**src/rtl/handshake_monitor_pkg.sv**
```systemverilog
// Shared types for the valid/ready handshake monitor.
package handshake_monitor_pkg;

   // Error kinds reported per channel. ERR_NONE doubles as the "no error" code.
   typedef enum logic [1:0] {
      ERR_NONE    = 2'd0,
      ERR_DROP    = 2'd1,
      ERR_DATA    = 2'd2,
      ERR_TIMEOUT = 2'd3
   } err_kind_t;

   // Per-channel protocol state.
   typedef enum logic {
      IDLE  = 1'b0,
      STALL = 1'b1
   } chan_state_t;

endpackage

```
**src/rtl/handshake_monitor_chan.sv**
```systemverilog
// One monitored valid/ready channel: protocol FSM, payload latch, stall and
// transfer counters, and the per-channel error status registers.
//
// Handshake: a transfer completes on every enabled clock edge where valid_i
// and ready_i are both high. Once valid_i is raised without ready_i, valid_i
// must stay high and data_i must stay constant until ready_i is seen.
module handshake_monitor_chan
   import handshake_monitor_pkg::*;
#(
   parameter int DATA_W  = 8,
   parameter int TIMEOUT = 16,
   parameter int CNT_W   = 16
) (
   input  logic              clk_i,
   input  logic              rst_ni,
   input  logic              enable_i,
   input  logic              clear_i,
   input  logic              valid_i,
   input  logic              ready_i,
   input  logic [DATA_W-1:0] data_i,
   output logic              err_new_o,
   output logic              err_pulse_o,
   output logic              err_sticky_o,
   output logic [1:0]        err_code_o,
   output logic [CNT_W-1:0]  xfer_count_o,
   output logic [CNT_W-1:0]  stall_max_o,
   output logic              state_o
);

   localparam logic [CNT_W-1:0] ONE    = CNT_W'(1);
   localparam logic [CNT_W-1:0] TO_VAL = CNT_W'(TIMEOUT);

   chan_state_t       state_q, state_d;
   logic [DATA_W-1:0] data_q, data_d;
   logic [CNT_W-1:0]  cnt_q, cnt_d;
   logic              to_done_q, to_done_d;
   logic [CNT_W-1:0]  xfer_q, xfer_d;
   logic [CNT_W-1:0]  smax_q, smax_d;
   logic              pulse_q;
   logic              sticky_q;
   logic [1:0]        code_q;
   err_kind_t         kind;
   logic              err_new;
   logic [CNT_W-1:0]  smax_upd;

   // Longest stall if the current episode ends this cycle.
   assign smax_upd = (cnt_q > smax_q) ? cnt_q : smax_q;

   // Next-state: protocol checks first, then clear overrides the state it owns.
   always_comb begin
      state_d   = state_q;
      data_d    = data_q;
      cnt_d     = cnt_q;
      to_done_d = to_done_q;
      xfer_d    = xfer_q;
      smax_d    = smax_q;
      kind      = ERR_NONE;
      if (enable_i) begin
         case (state_q)
            IDLE: begin
               if (valid_i && ready_i) begin
                  xfer_d = xfer_q + ONE;
               end else if (valid_i) begin
                  state_d   = STALL;
                  data_d    = data_i;
                  cnt_d     = ONE;
                  to_done_d = 1'b0;
               end
            end
            STALL: begin
               if (!valid_i) begin
                  // Valid withdrawn before ready: highest priority error.
                  kind    = ERR_DROP;
                  state_d = IDLE;
                  smax_d  = smax_upd;
                  cnt_d   = '0;
               end else begin
                  if (data_i != data_q) kind = ERR_DATA;
                  if (ready_i) begin
                     state_d = IDLE;
                     xfer_d  = xfer_q + ONE;
                     smax_d  = smax_upd;
                     cnt_d   = '0;
                  end else begin
                     data_d = data_i;
                     cnt_d  = (cnt_q == '1) ? cnt_q : cnt_q + ONE;
                     // Timeout reported once per episode, and only if nothing stronger fired.
                     if (kind == ERR_NONE && !to_done_q && cnt_d >= TO_VAL) begin
                        kind      = ERR_TIMEOUT;
                        to_done_d = 1'b1;
                     end
                  end
               end
            end
            default: state_d = IDLE;
         endcase
      end
      if (clear_i) begin
         state_d   = IDLE;
         cnt_d     = '0;
         to_done_d = 1'b0;
         xfer_d    = '0;
         smax_d    = '0;
      end
   end

   assign err_new = (kind != ERR_NONE);

   // FSM, latch and counter registers.
   always_ff @(posedge clk_i or negedge rst_ni) begin
      if (!rst_ni) begin
         state_q   <= IDLE;
         data_q    <= '0;
         cnt_q     <= '0;
         to_done_q <= 1'b0;
         xfer_q    <= '0;
         smax_q    <= '0;
      end else begin
         state_q   <= state_d;
         data_q    <= data_d;
         cnt_q     <= cnt_d;
         to_done_q <= to_done_d;
         xfer_q    <= xfer_d;
         smax_q    <= smax_d;
      end
   end

   // Error status: a new error on a clear cycle lands after the clear.
   always_ff @(posedge clk_i or negedge rst_ni) begin
      if (!rst_ni) begin
         pulse_q  <= 1'b0;
         sticky_q <= 1'b0;
         code_q   <= ERR_NONE;
      end else begin
         pulse_q  <= err_new;
         sticky_q <= (sticky_q & ~clear_i) | err_new;
         if (err_new)      code_q <= kind;
         else if (clear_i) code_q <= ERR_NONE;
      end
   end

   assign err_new_o    = err_new;
   assign err_pulse_o  = pulse_q;
   assign err_sticky_o = sticky_q;
   assign err_code_o   = code_q;
   assign xfer_count_o = xfer_q;
   assign stall_max_o  = smax_q;
   assign state_o      = state_q;

endmodule

```
**src/rtl/handshake_monitor.sv**
```systemverilog
// Non-intrusive valid/ready protocol monitor for NUM_CH channels. Per-channel
// checking lives in handshake_monitor_chan; this level packs the outputs and
// captures the first erroring channel (lowest index wins on a tie).
module handshake_monitor
   import handshake_monitor_pkg::*;
#(
   parameter  int NUM_CH  = 4,
   parameter  int DATA_W  = 8,
   parameter  int TIMEOUT = 16,
   parameter  int CNT_W   = 16,
   localparam int CH_W    = (NUM_CH > 1) ? $clog2(NUM_CH) : 1
) (
   input  logic                     CLK,
   input  logic                     ASYNCRESETN,
   input  logic                     enable,
   input  logic                     clear,
   input  logic [NUM_CH-1:0]        ch_valid,
   input  logic [NUM_CH-1:0]        ch_ready,
   input  logic [NUM_CH*DATA_W-1:0] ch_data,
   output logic [NUM_CH-1:0]        err_pulse,
   output logic [NUM_CH-1:0]        err_sticky,
   output logic [NUM_CH*2-1:0]      err_code,
   output logic [CH_W-1:0]          first_err_ch,
   output logic                     first_err_vld,
   output logic [NUM_CH*CNT_W-1:0]  xfer_count,
   output logic [NUM_CH*CNT_W-1:0]  stall_max,
   output logic [NUM_CH-1:0]        dbg_state_o
);

   logic [NUM_CH-1:0] err_new;
   logic [CH_W-1:0]   first_idx;
   logic              fe_vld_q, fe_vld_d;
   logic [CH_W-1:0]   fe_ch_q, fe_ch_d;

   for (genvar i = 0; i < NUM_CH; i++) begin : g_chan
      handshake_monitor_chan #(
         .DATA_W  (DATA_W),
         .TIMEOUT (TIMEOUT),
         .CNT_W   (CNT_W)
      ) u_chan (
         .clk_i        (CLK),
         .rst_ni       (ASYNCRESETN),
         .enable_i     (enable),
         .clear_i      (clear),
         .valid_i      (ch_valid[i]),
         .ready_i      (ch_ready[i]),
         .data_i       (ch_data[i*DATA_W +: DATA_W]),
         .err_new_o    (err_new[i]),
         .err_pulse_o  (err_pulse[i]),
         .err_sticky_o (err_sticky[i]),
         .err_code_o   (err_code[i*2 +: 2]),
         .xfer_count_o (xfer_count[i*CNT_W +: CNT_W]),
         .stall_max_o  (stall_max[i*CNT_W +: CNT_W]),
         .state_o      (dbg_state_o[i])
      );
   end

   // Lowest-index channel among those raising an error this cycle.
   always_comb begin
      first_idx = '0;
      for (int i = NUM_CH - 1; i >= 0; i--) begin
         if (err_new[i]) first_idx = CH_W'(i);
      end
   end

   // First-error capture; an error coincident with clear is kept.
   always_comb begin
      fe_vld_d = fe_vld_q;
      fe_ch_d  = fe_ch_q;
      if (clear) begin
         fe_vld_d = 1'b0;
         fe_ch_d  = '0;
      end
      if (!fe_vld_d && (|err_new)) begin
         fe_vld_d = 1'b1;
         fe_ch_d  = first_idx;
      end
   end

   // First-error registers, updated on the same edge as err_pulse.
   always_ff @(posedge CLK or negedge ASYNCRESETN) begin
      if (!ASYNCRESETN) begin
         fe_vld_q <= 1'b0;
         fe_ch_q  <= '0;
      end else begin
         fe_vld_q <= fe_vld_d;
         fe_ch_q  <= fe_ch_d;
      end
   end

   assign first_err_vld = fe_vld_q;
   assign first_err_ch  = fe_ch_q;

endmodule

```
**config.mk**
```make
export PLATFORM = asap7
export DESIGN_NAME = handshake_monitor
export DESIGN_NICKNAME = d
export VERILOG_FILES = /design/src/rtl/handshake_monitor_pkg.sv /design/src/rtl/handshake_monitor_chan.sv /design/src/rtl/handshake_monitor.sv
export SDC_FILE = /design/constraint.sdc
export NUM_CORES = 1
export LEC_CHECK = 0
export ABC_CLOCK_PERIOD_IN_PS = 740
export CAP_MARGIN = 20
export CORE_MARGIN = 1
export CORE_UTILIZATION = 53
export CORNER = WC
export DETAILED_ROUTE_END_ITERATION = 16
export DONT_BUFFER_PORTS = 1
export PLACE_DENSITY = 0.8
export SLEW_MARGIN = 25
export SYNTH_ARGS = -nofsm -noshare
export SYNTH_HDL_FRONTEND = slang
export SYNTH_HIERARCHICAL = 1
export SYNTH_MINIMUM_KEEP_SIZE = 0
export SYNTH_SLANG_ARGS = --single-unit
```
**constraint.sdc**
```tcl
# times in ps, capacitances in fF
create_clock -name CLK -period 740 [get_ports CLK]
set_input_delay 185 -clock CLK [delete_from_list [all_inputs] [get_ports CLK]]
set_output_delay 185 -clock CLK [all_outputs]
set_load 2 [all_outputs]
```
# After elaboration in Yosys (flattened, before gate mapping)
# Cells that the tools add are included.
dict set report totals {
  ff_bits 251
  in_bits 44
  output_inout_bits 151
}
dict set report op_classes {
  addsub 8
  order_cmp 8
  n_eq_ne 56
  mux 208
  bitwise 13
  reduce_logical 57
}
# operator n
set ops {}
lappend ops {{$mux 16} 72}
lappend ops {{$pmux 16 s2} 8}
lappend ops {{$add 16x1->16 const B} 8}
lappend ops {{$mux 8} 16}
lappend ops {{$mux 2} 46}
lappend ops {{$ne 3x3->1 const B} 24}
lappend ops {{$eq 16x16->1 const B} 4}
lappend ops {{$ge 16x5->1 const B} 4}
lappend ops {{$gt 16x16->1} 4}
lappend ops {{$pmux 8 s2} 4}
lappend ops {{$mux 1} 54}
lappend ops {{$ne 2x2->1 const B} 16}
lappend ops {{$ne 8x8->1} 4}
lappend ops {{$reduce_bool 2->1} 14}
lappend ops {{$ne 3x2->1 const B} 8}
lappend ops {{$reduce_and 3->1} 8}
lappend ops {{$reduce_and 6->1} 4}
lappend ops {{$reduce_and 5->1} 4}
lappend ops {{$pmux 1 s2} 8}
lappend ops {{$reduce_and 4->1} 4}
lappend ops {{$logic_and 1x1->1} 13}
lappend ops {{$logic_not 2->1} 4}
lappend ops {{$logic_not 1->1} 5}
lappend ops {{$not 1->1} 5}
lappend ops {{3 further kinds} 9}

# Longest topological paths before layout
# Gate-level depths: netlist of run 1.
dict set report depth {
  ltp_word 19
  ltp_mapped 13
  ltp_nobuf 10
}

# Modules after synthesis
# The synthesis of run 1 kept the hierarchy.
# mod instances cells_each area_each_um2 seq_area_each_um2
set modules_own_cells {}
lappend modules_own_cells {{handshake_monitor_chan (g_chan[0].u_chan ...)} 3 432 60.959 23.503}
lappend modules_own_cells {{handshake_monitor_chan (g_chan[3].u_chan)} 1 417 58.189 23.503}
lappend modules_own_cells {handshake_monitor 1 21 2.654 1.137}

# Worst setup path before layout of run 1
# No wires, ideal clock.
dict set report synth_path {
  path_kind {in2reg}
  from {input ch_valid[3]}
  to {register g_chan[3].u_chan.xfer_q[12]}
  setup_ps 33.9
  t_arrival_ps 659.5
  required_ps 706.1
  slack_ps 46.6
  stages 10
  cell_sequence {BUFx3 > NAND3x1 > OR3x1 > OR5x1 > OR4x1 > BUFx2 > OR3x1 > OR2x2 > XNOR2x1 > AND2x2}
}
dict set report synth_between {
  elab_chain_cells 3
  word_cells_on_any_way 4
  classes_between {eq/ne: 2; reduce/logical: 2}
}
# item line
set synth_rtl {}
lappend synth_rtl {{from (decl)} handshake_monitor.sv:17} ;# input logic [NUM_CH-1:0] ch_valid,
lappend synth_rtl {{$logic_and 1x1->1} handshake_monitor_chan.sv:61} ;# if (valid_i && ready_i) begin
lappend synth_rtl {{$ne 3x2->1 (no line)} n/a}
lappend synth_rtl {{$reduce_and 4->1 (no line) *} n/a}
lappend synth_rtl {{to (signal assigned)} handshake_monitor_chan.sv:123} ;# xfer_q <= xfer_d;
lappend synth_rtl {{to (decl)} handshake_monitor_chan.sv:37} ;# logic [CNT_W-1:0] xfer_q, xfer_d;
# Every way passes the cells marked *; elsewhere a longest branch is shown, timed or not.
# A chain may end at the register's enable or synchronous reset.

# Worst setup path in the final report of run 1
dict set report layout_path {
  from {register g_chan[3].u_chan.cnt_q[4]}
  to {register fe_ch_q[1] (netlist: first_err_ch[1])}
}
dict set report layout_between {
  elab_chain_cells 15
  word_cells_on_any_way 19
  classes_between {add/sub: 1; order compare: 1; eq/ne: 1; mux: 11; reduce/logical: 5}
}
# item line
set layout_rtl {}
lappend layout_rtl {{from (decl)} handshake_monitor_chan.sv:35} ;# logic [CNT_W-1:0] cnt_q, cnt_d;
lappend layout_rtl {{from (signal assigned)} handshake_monitor_chan.sv:121} ;# cnt_q <= cnt_d;
lappend layout_rtl {{$add 16x1->16 or $eq 16x16->1 (tied branches)} handshake_monitor_chan.sv:86} ;# cnt_d = (cnt_q == '1) ? cnt_q : cnt_q + ONE;
lappend layout_rtl {{$mux 16 *} handshake_monitor_chan.sv:86}
lappend layout_rtl {{$ge 16x5->1 *} handshake_monitor_chan.sv:88} ;# if (kind == ERR_NONE && !to_done_q && cnt_d >= TO_VAL) begin
lappend layout_rtl {{$logic_and 1x1->1 *} handshake_monitor_chan.sv:88}
lappend layout_rtl {{$mux 2 *} handshake_monitor_chan.sv:88}
lappend layout_rtl {{$mux 2 *} handshake_monitor_chan.sv:79} ;# if (ready_i) begin
lappend layout_rtl {{$mux 2 *} handshake_monitor_chan.sv:71} ;# if (!valid_i) begin
lappend layout_rtl {{$mux 2 *} handshake_monitor_chan.sv:59} ;# case (state_q)
lappend layout_rtl {{$mux 2 *} handshake_monitor_chan.sv:58} ;# if (enable_i) begin
lappend layout_rtl {{$reduce_bool 2->1 *} handshake_monitor_chan.sv:107} ;# assign err_new = (kind != ERR_NONE);
lappend layout_rtl {{via err_new[3]} handshake_monitor.sv:30} ;# logic [NUM_CH-1:0] err_new;
lappend layout_rtl {{$mux 2 (4 in a row)} handshake_monitor.sv:62} ;# if (err_new[i]) first_idx = CH_W'(i);
lappend layout_rtl {{$mux 2} handshake_monitor.sv:74} ;# if (!fe_vld_d && (|err_new)) begin
lappend layout_rtl {{to (signal assigned)} handshake_monitor.sv:87} ;# fe_ch_q <= fe_ch_d;
lappend layout_rtl {{to (decl)} handshake_monitor.sv:33} ;# logic [CH_W-1:0] fe_ch_q, fe_ch_d;
# The timed path passes the listed nets; every way through them passes the cells marked *.

==> run_results.csv, run 1 <==
group,metric,value,unit
finish,layout.nets,1985,
synth,yosysTopAreaCell,"DFFASRHQNx1",
synth,syn_avg_cell_area,0.141,um^2
power,ir_drop,2.16,mV
global_routing,grt.total_usage,10.7,%
sta,fmax,1.49,GHz
placed_design,place_ws,64.8,ps
finish,seq_area,95.1,um^2
drt,wirelength_m2,1690,um
drt,m4WireLength,630,um
clock_network,cts_inserted_buffers,17,
finish,syn_to_final_growth,6.87,%
finish,fill_cells,2215,
synth,synth_common_cells,"DFFASRHQNx1 (251), INVx1 (239), AO21x1 (113), AND3x1 (103), OR3x1 (81)",
worst_setup_path,crit_path_top_delay_cell,"OR5x2",
worst_setup_path,worst_setup_path_start_kind,"register",
worst_setup_path,slowest_delay,109,ps
worst_setup_path,cp.buffers_inverters,0,
finish,multi_input_area,126,um^2
global_routing,overflow,0,
synth,seq_area_frac_synth,39.0,%
finish,layout-drive-gt1-share,21.6,%
synth,async_flop_share,100,%
finish,diodes,0,
drt,drc_errors,0,
placed_design,postPlaceCellArea,252,um^2
worst_setup_path,arrival,759,ps
placed_design,port_buffers,0,
floorplan,start_util,53.4,%
sta,worstMarginPinSlew,208,ps
worst_setup_path,crit_path_max_fanout,8,
min_path,hold_path_class,"in -> async",
clock_network,cts_num_sinks,251,
placed_design,place_congestion,0.593,
finish,final_cells,2110,
worst_setup_path,path_class,"reg -> reg",
floorplan,rows,79,
clock_network,cts_max_path_buffers,3,
global_routing,grt_pass1_vias,15100,
drt,routed_wl,5030,um
synth,synth_flop_cell,"DFFASRHQNx1",
clock_network,clkLatencyLatePin,128,ps
floorplan,die_area,550,um^2
worst_setup_path,required,825,ps
synth,synth.area.top_cells,"DFFASRHQNx1 (39%), AOI221x1 (4.9%), XNOR2x2 (4.5%)",
finish,final_area,260,um^2
synth,netlist_area,244,um^2
drt,wl_m3,2570,um
sta,fin_tns_setup,0,ps
placed_design,hpwl,3670,um
synth,ys_ff_latch,251,
clock_network,h-tree-depth,1,
outcome,status,"finished clean",
sta,fin_ws,66.7,ps
clock_network,cts-root-buf,"BUFx8",
power,power.leakage,2.83,uW
power,powerDensity,2250,nW/um^2
worst_setup_path,cp_cell_sequence,"OR5x2, OR3x1, OR4x1, NAND2x1, AND5x1, OA21x2, AOI21x1, NOR2x2, AO21x1, AO32x1",
synth,post-synth-top-count-cell,"DFFASRHQNx1",
sta,finalHoldViolCount,0,
worst_setup_path,end_kind,"register",
synth,synth_top_area_share,39.0,%
worst_setup_path,r2r_cells,10,
global_routing,grt_max_degree,252,
drt,drt-pass1-iter-count,4,
global_routing,grt_pass1_wl,7880,um
worst_setup_path,crit_cells,10,
clock_network,cts_tree,"done",
sta,finalSetupViolations,0,
worst_setup_path,cp_top_family,"simple AND/OR/NAND/NOR gates",
synth,synth.distinct_cells,48,
drt,drt_iter0_markers,392,
clock_network,clk_pin_slew,23,ps
clock_network,postCtsSetupBuffers,0,
sta,rsz0062_at_grt,"false",
sta,fin_crit_sh,91.0,%
sta,relSlewSlack,35.0,%
drt,num_vias,16900,
clock_network,ctsHoldBuffers,0,
sta,clock_skew,14.7,ps
drt,viasPerCell,8.01,
clock_network,cts_resized,0,
sta,final-max-slew-violation-count,0,
sta,worst_hold_slack,29.9,ps
synth,synth_warnings,36,
drt,antenna_left,0,
floorplan,coreArea,456,um^2
sta,min_period,673,ps
synth,synthCells,1734,
drt,wl_per_cell,2.39,um
job,drv_cap,0,
floorplan,die_x,23.4,um
placed_design,placed_cells,2072,
floorplan,io_pins,195,
floorplan,die_h,23.4,um
==> registers in the layout (all words and copies together), names as in the netlist, 8 cells and up <==
signal and count:
g_chan.u_chan/data_q 32, g_chan.u_chan/err_code_o 8, g_chan.u_chan/xfer_count_o 64, g_chan.u_chan/cnt_q 64, g_chan.u_chan/stall_max_o 64
==> area by class of cell <==
type / instances / share of cell area, %
Tap cell: 158 / 1.77
Timing Repair Buffer: 69 / 2.31
Clock buffer: 23 / 2.34
Tie cell: 251 / 4.21
Multi-Input combinational cell: 1110 / 48.4
Inverter: 241 / 4.07
Clock inverter: 7 / 0.347
Sequential cell: 251 / 36.5
==> logic make-up (layout without fill, tap and decap cells) <==
family / count (synthesis) / after routing / synth area share [%]
flops: 251 / 251 / 39.0
fa+ha+maj: 8 / 8 / 0.431
buf+inv: 368 / 340 / 9.12
compound gates: 432 / 432 / 22.4
simple gates: 557 / 557 / 21.4
xor+xnor: 113 / 113 / 7.47
other cells: 5 / 251 / 0.0897
==> power by group <==
part	internal (uW)	switching (uW)
combinational	49.0	63.4
clock	139	118
sequential	203	10.5
==> stage by stage <==
step	total power [uW]	utilization, %
after floorplan	319	-
after detailed placement	322	55.2
after global routing	605	57.1
final	585	57.1
after CTS	578	56.8
after global placement	320	55.2
==> routing by layer <==
metal | share of wire [%] | vias up | GRT usage (%)
M5 | 3.0 | 0 | 2.10
M7 | 0 | - | 0
M2 | 33 | 9491 | 23.4
M1 | - | 6133 | -
M6 | 0 | 0 | 0
M3 | 51 | 1129 | 22.5
M4 | 13 | 152 | 4.24
==> cell usage in the layout (no fill, tap or decap), types with 10 or more instances in the layout <==
cell type      n
DFFASRHQNx1  251
TIEHIx1      251
INVx1        239
AO21x1       113
AND3x1       103
OR3x1         81
AND2x2        77
NAND2x1       75
NOR2x1        73
XNOR2x2       69
OAI21x1       61
BUFx2         61
AOI221x1      58
OR4x1         56
OA21x2        42
OA211x2       40
XOR2x2        39
OAI22x1       28
OR2x2         24
AOI21x1       24
AND4x1        17
AOI22x1       16
AO32x1        14
BUFx16f       14
NAND3x1       13
OR5x1         11
AO22x1        10
==> worst reg2reg max path, stage delays in order, from the launching register on <==
cell	delay, ps
DFFASRHQNx1	93
OR5x2	109
OR3x1	86
OR4x1	77
NAND2x1	21
AND5x1	69
OA21x2	45
AOI21x1	35
NOR2x2	27
AO21x1	33
AO32x1	38
==> worst paths after layout <==
kind | startpoint | to | slack, ps
max | g_chan[3].u_chan/cnt_q[4] | first_err_ch[1] | 67
min | ASYNCRESETN | g_chan[0].u_chan/stall_max_o[11] | 30
max reg2reg | g_chan[3].u_chan/cnt_q[4] | first_err_ch[1] | 67
min reg2reg | g_chan[3].u_chan/stall_max_o[3] | g_chan[3].u_chan/stall_max_o[3] | 88
max in group asynchronous | ASYNCRESETN | g_chan[2].u_chan/data_q[3] | 574
min in group CLK | clear | g_chan[1].u_chan/xfer_count_o[14] | 49
(Power assumes the default switching activity.)
==> run 2, diff against run 1 <==
--- a/config.mk
+++ b/config.mk
@@ -5,6 +5,7 @@
 export SDC_FILE = /design/constraint.sdc
 export NUM_CORES = 1
 export LEC_CHECK = 0
+export ABC_AREA = 1
 export ABC_CLOCK_PERIOD_IN_PS = 740
 export CAP_MARGIN = 20
 export CORE_MARGIN = 1
==> run_results.csv, run 2 <==
group,metric,value,unit
outcome,status,"finished clean",
sta,final-max-slew-violation-count,0,
drt,drt_iter0_markers,447,
power,power.leakage,2.96,uW
drt,drt-pass1-iter-count,4,
global_routing,grt_max_degree,252,
synth,synth.area.top_cells,"DFFASRHQNx1 (37%), NOR2x1 (8.0%), NAND2x1 (7.9%)",
synth,async_flop_share,100,%
clock_network,cts_max_path_buffers,3,
synth,synth_flop_cell,"DFFASRHQNx1",
synth,yosysTopAreaCell,"DFFASRHQNx1",
floorplan,rows,80,
placed_design,place_congestion,0.590,
floorplan,die_h,23.9,um
clock_network,clk_pin_slew,22,ps
finish,layout-drive-gt1-share,16.2,%
worst_setup_path,slowest_delay,119,ps
sta,fmax,1.40,GHz
sta,fin_crit_sh,96.5,%
synth,ys_ff_latch,251,
sta,rsz0062_at_grt,"false",
worst_setup_path,crit_path_max_fanout,7,
clock_network,h-tree-depth,1,
clock_network,cts_inserted_buffers,17,
finish,layout.nets,2238,
finish,fin_util,57.3,%
sta,finalSetupViolations,0,
placed_design,placed_cells,2328,
finish,layout_commonest_cell,"INVx1",
synth,synth_warnings,36,
finish,diodes,0,
synth,netlist_area,254,um^2
worst_setup_path,r2r_slack,26,ps
worst_setup_path,path_class,"reg -> reg",
floorplan,die_x,23.9,um
placed_design,port_buffers,0,
clock_network,cts_tree,"done",
min_path,hold_path_class,"in -> async",
synth,synthCells,1990,
synth,post-synth-top-count-cell,"INVx1",
sta,worstMarginPinSlew,220,ps
power,powerDensity,2080,nW/um^2
placed_design,postPlaceCellArea,262,um^2
global_routing,grt_pass1_wl,7800,um
worst_setup_path,rr_startpoint,"g_chan[0].u_chan/cnt_q[1]",
drt,antenna_left,0,
worst_setup_path,timing.rr.end,"first_err_ch[1]",
floorplan,coreArea,471,um^2
drt,num_vias,16900,
job,drv_cap,0,
global_routing,overflow,0,
sta,worst_hold_slack,31.4,ps
sta,fin_tns_setup,0,ps
synth,seq_area_frac_synth,37.5,%
global_routing,grt.total_usage,10.3,%
worst_setup_path,r2r_cells,16,
clock_network,cts-root-buf,"BUFx8",
worst_setup_path,arrival,800,ps
finish,syn_to_final_growth,6.39,%
drt,wl_per_cell,2.09,um
worst_setup_path,required,826,ps
finish,final_area,270,um^2
drt,viasPerCell,7.15,
clock_network,ctsHoldBuffers,0,
finish,final_cells,2364,
clock_network,cts_resized,0,
drt,drc_errors,0,
synth,synth.distinct_cells,46,
worst_setup_path,crit_path_top_delay_cell,"DFFASRHQNx1",
finish,fill_cells,2382,
worst_setup_path,worst_setup_path_start_kind,"register",
floorplan,die_area,571,um^2
drt,routed_wl,4940,um
sta,finalHoldViolCount,0,
floorplan,start_util,53.9,%
global_routing,grt_pass1_vias,15500,
synth,synth_top_area_share,37.5,%
finish,final_cell_mix,"INVx1 (341), DFFASRHQNx1 (251), TIEHIx1 (251)",
worst_setup_path,cp_cell_sequence,"NOR2x2, NAND2x2, NOR2x2, NAND2x2, INVx6, AO21x1, NOR2x1, AND2x4, AOI21x1, AO21x1, NOR2x1, INVx1, NOR2x2, AND2x4, OAI21x1, OAI21x1",
synth,syn_avg_cell_area,0.128,um^2
floorplan,io_pins,195,
clock_network,postCtsSetupBuffers,0,
clock_network,cts_num_sinks,251,
worst_setup_path,cp_common_cell,"NOR2x2",
placed_design,hpwl,3710,um
power,ir_drop,2.36,mV
sta,clock_skew,13.7,ps
sta,relSlewSlack,31.4,%
clock_network,clkLatencyLatePin,125,ps
sta,min_period,714,ps
synth,synth_common_cells,"INVx1 (342), DFFASRHQNx1 (251), NOR2x1 (232), NAND2x1 (228), OAI21x1 (131)",
worst_setup_path,end_kind,"register",
## run 2: cell count changes after synthesis, sizes merged, moves of 54 or more
cell | previous run | this run
AOI221 | 58 | 2
INV | 241 | 356
NAND2 | 75 | 242
NOR2 | 74 | 251
OAI21 | 61 | 131
OR3 | 81 | 20
XNOR2 | 74 | 20
## run 2: critical path, delay by kind of cell, from the launching register on
family	cells	cell delay, ps
flops	1	119
buf+inv	2	68
compound gates	5	156
simple gates	9	332
## run 2: how the worst max path moves through the flow
stage               slack [ps]                      start  cells past startpoint         endpoint
floorplan                   82  g_chan[0].u_chan/cnt_q[1]                     16  first_err_ch[1]
global placement            42  g_chan[0].u_chan/cnt_q[1]                     16  first_err_ch[1]
detailed placement          30  g_chan[0].u_chan/cnt_q[1]                     16  first_err_ch[1]
CTS                         23  g_chan[2].u_chan/cnt_q[1]                     16  first_err_ch[1]
global route                 2  g_chan[0].u_chan/cnt_q[1]                     16  first_err_ch[0]
finish                      26  g_chan[0].u_chan/cnt_q[1]                     16  first_err_ch[1]
## run 2: routing by layer
metal | wire, um | track usage [%] | up-vias
M2 | 1710 | 23.2 | 9370
M1 | - | - | 6444
M5 | 165 | 2.13 | 0
M3 | 2450 | 21.4 | 937
M6 | 0 | 0 | 0
M7 | 0 | 0 | -
M4 | 609 | 3.65 | 140
## run 2: logic make-up after synthesis
family,synth area share [%]
buffers and inverters,10.6
AND/OR/NAND/NOR,27.2
other,0.0861
AO/OA/AOI/OAI,19.0
adder cells (fa/ha/maj),0.827
flip-flops,37.5
XOR/XNOR,4.80
## run 2: layout make-up
| type | instances | area, um^2 | area share [%] |
|---|---|---|---|
| multi-input combinational | 1260 | 132 | 48.7 |
| sequential | 251 | 95.1 | 35.2 |
| inverter | 356 | 16.0 | 5.91 |
| tie | 251 | 11.0 | 4.06 |
| clock buffer | 26 | 6.34 | 2.35 |
| timing repair buffer | 57 | 4.94 | 1.83 |
| tap | 160 | 4.67 | 1.73 |
| clock inverter | 3 | 0.467 | 0.173 |
## run 2: per-stage QoR
| step | setup slack, ps | power [uW] |
|---|---|---|
| final | 25.9 | 562 |
| after global routing | 1.53 | 582 |
| after CTS | 22.5 | 560 |
| after detailed placement | 30.5 | 307 |
| after global placement | 41.5 | 305 |
| after floorplan | 81.7 | 302 |
## run 2: power by group
part           internal, uW  switching [uW]
registers               203            11.6
clock network           140             113
logic                  38.9            52.5
total                   382             177
==> run 3, diff against run 2 <==
--- a/config.mk
+++ b/config.mk
@@ -6,14 +6,16 @@
 export NUM_CORES = 1
 export LEC_CHECK = 0
 export ABC_AREA = 1
-export ABC_CLOCK_PERIOD_IN_PS = 740
+export ABC_CLOCK_PERIOD_IN_PS = 800
 export CAP_MARGIN = 20
 export CORE_MARGIN = 1
 export CORE_UTILIZATION = 53
 export CORNER = WC
 export DETAILED_ROUTE_END_ITERATION = 16
 export DONT_BUFFER_PORTS = 1
+export GPL_TIMING_DRIVEN = 0
 export PLACE_DENSITY = 0.8
+export RECOVER_POWER = 50
 export SLEW_MARGIN = 25
 export SYNTH_ARGS = -nofsm -noshare
 export SYNTH_HDL_FRONTEND = slang
==> constraint.sdc (replaced) <==
# times in ps, capacitances in fF
create_clock -name CLK -period 800 [get_ports CLK]
set_input_delay 200 -clock CLK [delete_from_list [all_inputs] [get_ports CLK]]
set_output_delay 200 -clock CLK [all_outputs]
set_load 2 [all_outputs]
==> run_results.csv, run 3 (synthesized netlist as in run 2, its figures left out) <==
group,metric,value,unit
drt,wirelength_m2,1740,um
sta,clock_skew,11.9,ps
global_routing,overflow,0,
drt,drc_errors,0,
global_routing,grt_pass1_vias,15900,
power,power_switching,167,uW
finish,layout-drive-gt1-share,18.4,%
placed_design,port_buffers,0,
floorplan,io_pins,195,
clock_network,clk_pin_slew,21,ps
worst_setup_path,crit_path_max_fanout,7,
worst_setup_path,crit_path_top_delay_cell,"DFFASRHQNx1",
drt,drt_iter0_markers,332,
worst_setup_path,worst_setup_path_start_kind,"register",
power,powerDensity,1900,nW/um^2
clock_network,cts_max_path_buffers,3,
power,p_clk_share,44.6,%
global_routing,grt_pass1_wl,7960,um
worst_setup_path,path_class,"reg -> reg",
drt,antenna_left,0,
drt,m4WireLength,631,um
clock_network,cts-root-buf,"BUFx8",
clock_network,cts_num_sinks,251,
clock_network,cts_tree,"done",
job,drv_cap,1,
floorplan,die_h,23.9,um
sta,fmax,1.36,GHz
finish,final_cells,2426,
floorplan,rows,80,
drt,wl_m3,2490,um
global_routing,grt_max_degree,252,
clock_network,cts_resized,0,
clock_network,clkLatencyLatePin,123,ps
power,power.leakage,3.15,uW
clock_network,cts_inserted_buffers,17,
finish,final_area,276,um^2
global_routing,m2_usage,23.9,%
worst_setup_path,required,884,ps
finish,layout.nets,2301,
finish,diodes,0,
drt,wl_per_cell,2.07,um
finish,syn_to_final_growth,8.71,%
floorplan,die_x,23.9,um
finish,fill_cells,2325,
drt,drt-pass1-iter-count,4,
placed_design,place_congestion,0.571,
power,p_sw_share,31.8,%
placed_design,hpwl,3840,um
floorplan,coreArea,471,um^2
sta,relSlewSlack,-145,%
clock_network,ctsHoldBuffers,0,
global_routing,top_usage_layer,"M2",
worst_setup_path,arrival,820,ps
finish,final_cell_mix,"INVx1 (343), DFFASRHQNx1 (251), TIEHIx1 (251)",
worst_setup_path,cp_common_cell,"NOR2x2",
sta,fin_crit_sh,92.0,%
outcome,violations,"max-capacitance violations, max-slew violations",
power,p_int,354,uW
sta,rsz0062_at_grt,"false",
placed_design,postPlaceCellArea,269,um^2
sta,min_period,736,ps
global_routing,grt.total_usage,10.5,%
outcome,status,"finished, violations left",
sta,finalHoldViolCount,0,
power,seqPwrFrac,38.1,%
placed_design,placed_cells,2396,
worst_setup_path,slowest_delay,124,ps
global_routing,grt_util_m4,3.59,%
worst_setup_path,cp_cell_sequence,"NOR2x2, NAND2x2, NOR2x2, NAND2x2, INVx6, AO21x1, NOR2x1, AND2x4, AOI21x1, AO21x1, NOR2x1, INVx1, NOR2x2, AND2x4, OAI21x1, OAI21x1",
global_routing,grt_use_m3,21.8,%
finish,layout_commonest_cell,"INVx1",
min_path,hold_path_class,"in -> async",
sta,final-max-slew-violation-count,194,
clock_network,postCtsSetupBuffers,0,
sta,finalSetupViolations,0,
floorplan,die_area,571,um^2
worst_setup_path,end_kind,"register",
power,ir_drop,2.40,mV
clock_network,h-tree-depth,1,
power,combPwrFrac,17.3,%
floorplan,start_util,53.9,%
drt,num_vias,17300,
drt,viasPerCell,7.12,
sta,worstMarginPinSlew,785,ps
sta,fin_tns_setup,0,ps
drt,routed_wl,5020,um
## run 3: cell count changes in the layout (fill, tap and decap cells not counted), moves of 2 or more
cell / before / now
BUFx3: 4 / 12
BUFx6f: 0 / 18
INVx2: 12 / 10
BUFx8: 7 / 9
BUFx24: 2 / 0
BUFx12f: 0 / 3
INVx3: 2 / 0
INVx1: 341 / 343
BUFx2: 54 / 87
## run 3: routing by layer
layer / vias up / share of wire [%]
M6: 0 / 0
M3: 1043 / 50
M1: 6569 / -
M4: 142 / 13
M7: - / 0
M2: 9511 / 35
M5: 0 / 3.1
## run 3: critical path: cells and delay by family (launching register included)
family                 cells  cell delay (ps)
flip-flops                 1              124
buffers and inverters      2               70
AO/OA/AOI/OAI              5              151
AND/OR/NAND/NOR            9              346
## run 3: final cells by class
cell class,instances,area [um^2],area share [%]
Buffer,118,11.0,3.97
Clock buffer,26,6.37,2.31
Clock inverter,2,0.190,0.0687
Inverter,356,15.9,5.77
Multi-Input combinational cell,1260,132,47.7
Sequential cell,251,95.1,34.5
Tap cell,160,4.67,1.69
Tie cell,251,11.0,3.98
Timing Repair Buffer,2,0.146,0.0528
## run 3: power groups by stage
stage / Sequential [uW] / Clock [uW] / Combinational (uW)
2_1_floorplan: 202 / 0 / 77.5
3_3_place_gp: 203 / 0 / 85.1
3_5_place_dp: 203 / 0 / 86.1
4_1_cts: 199 / 237 / 86.4
5_1_grt: 200 / 245 / 96.0
6_report: 199 / 234 / 90.8
## run 3: per-stage QoR
stage               total power, uW  hold WS [ps]  worst slack, ps  util, %
floorplan                       279          79.0              142        -
global placement                288          82.2             71.7     57.2
detailed placement              289          83.3             69.4     57.2
CTS                             523          45.0             61.0     58.5
global route                    541          39.0             30.6     58.6
finish                          524          45.2             63.8     58.6
## run 3: worst paths after layout
kind                                           startpoint                                to  slack (ps)  cells after the start
worst max-delay path            g_chan[2].u_chan/cnt_q[1]                   first_err_ch[0]          64                     16
worst min-delay path                          ASYNCRESETN  g_chan[1].u_chan/stall_max_o[12]          45                      0
worst max register to register  g_chan[2].u_chan/cnt_q[1]                   first_err_ch[0]          64                     16
worst min register to register            first_err_ch[0]                   first_err_ch[0]          82                      1
max in group asynchronous                     ASYNCRESETN        g_chan[2].u_chan/cnt_q[10]         361                      1
min in group CLK                                    clear                     first_err_vld          71                      1
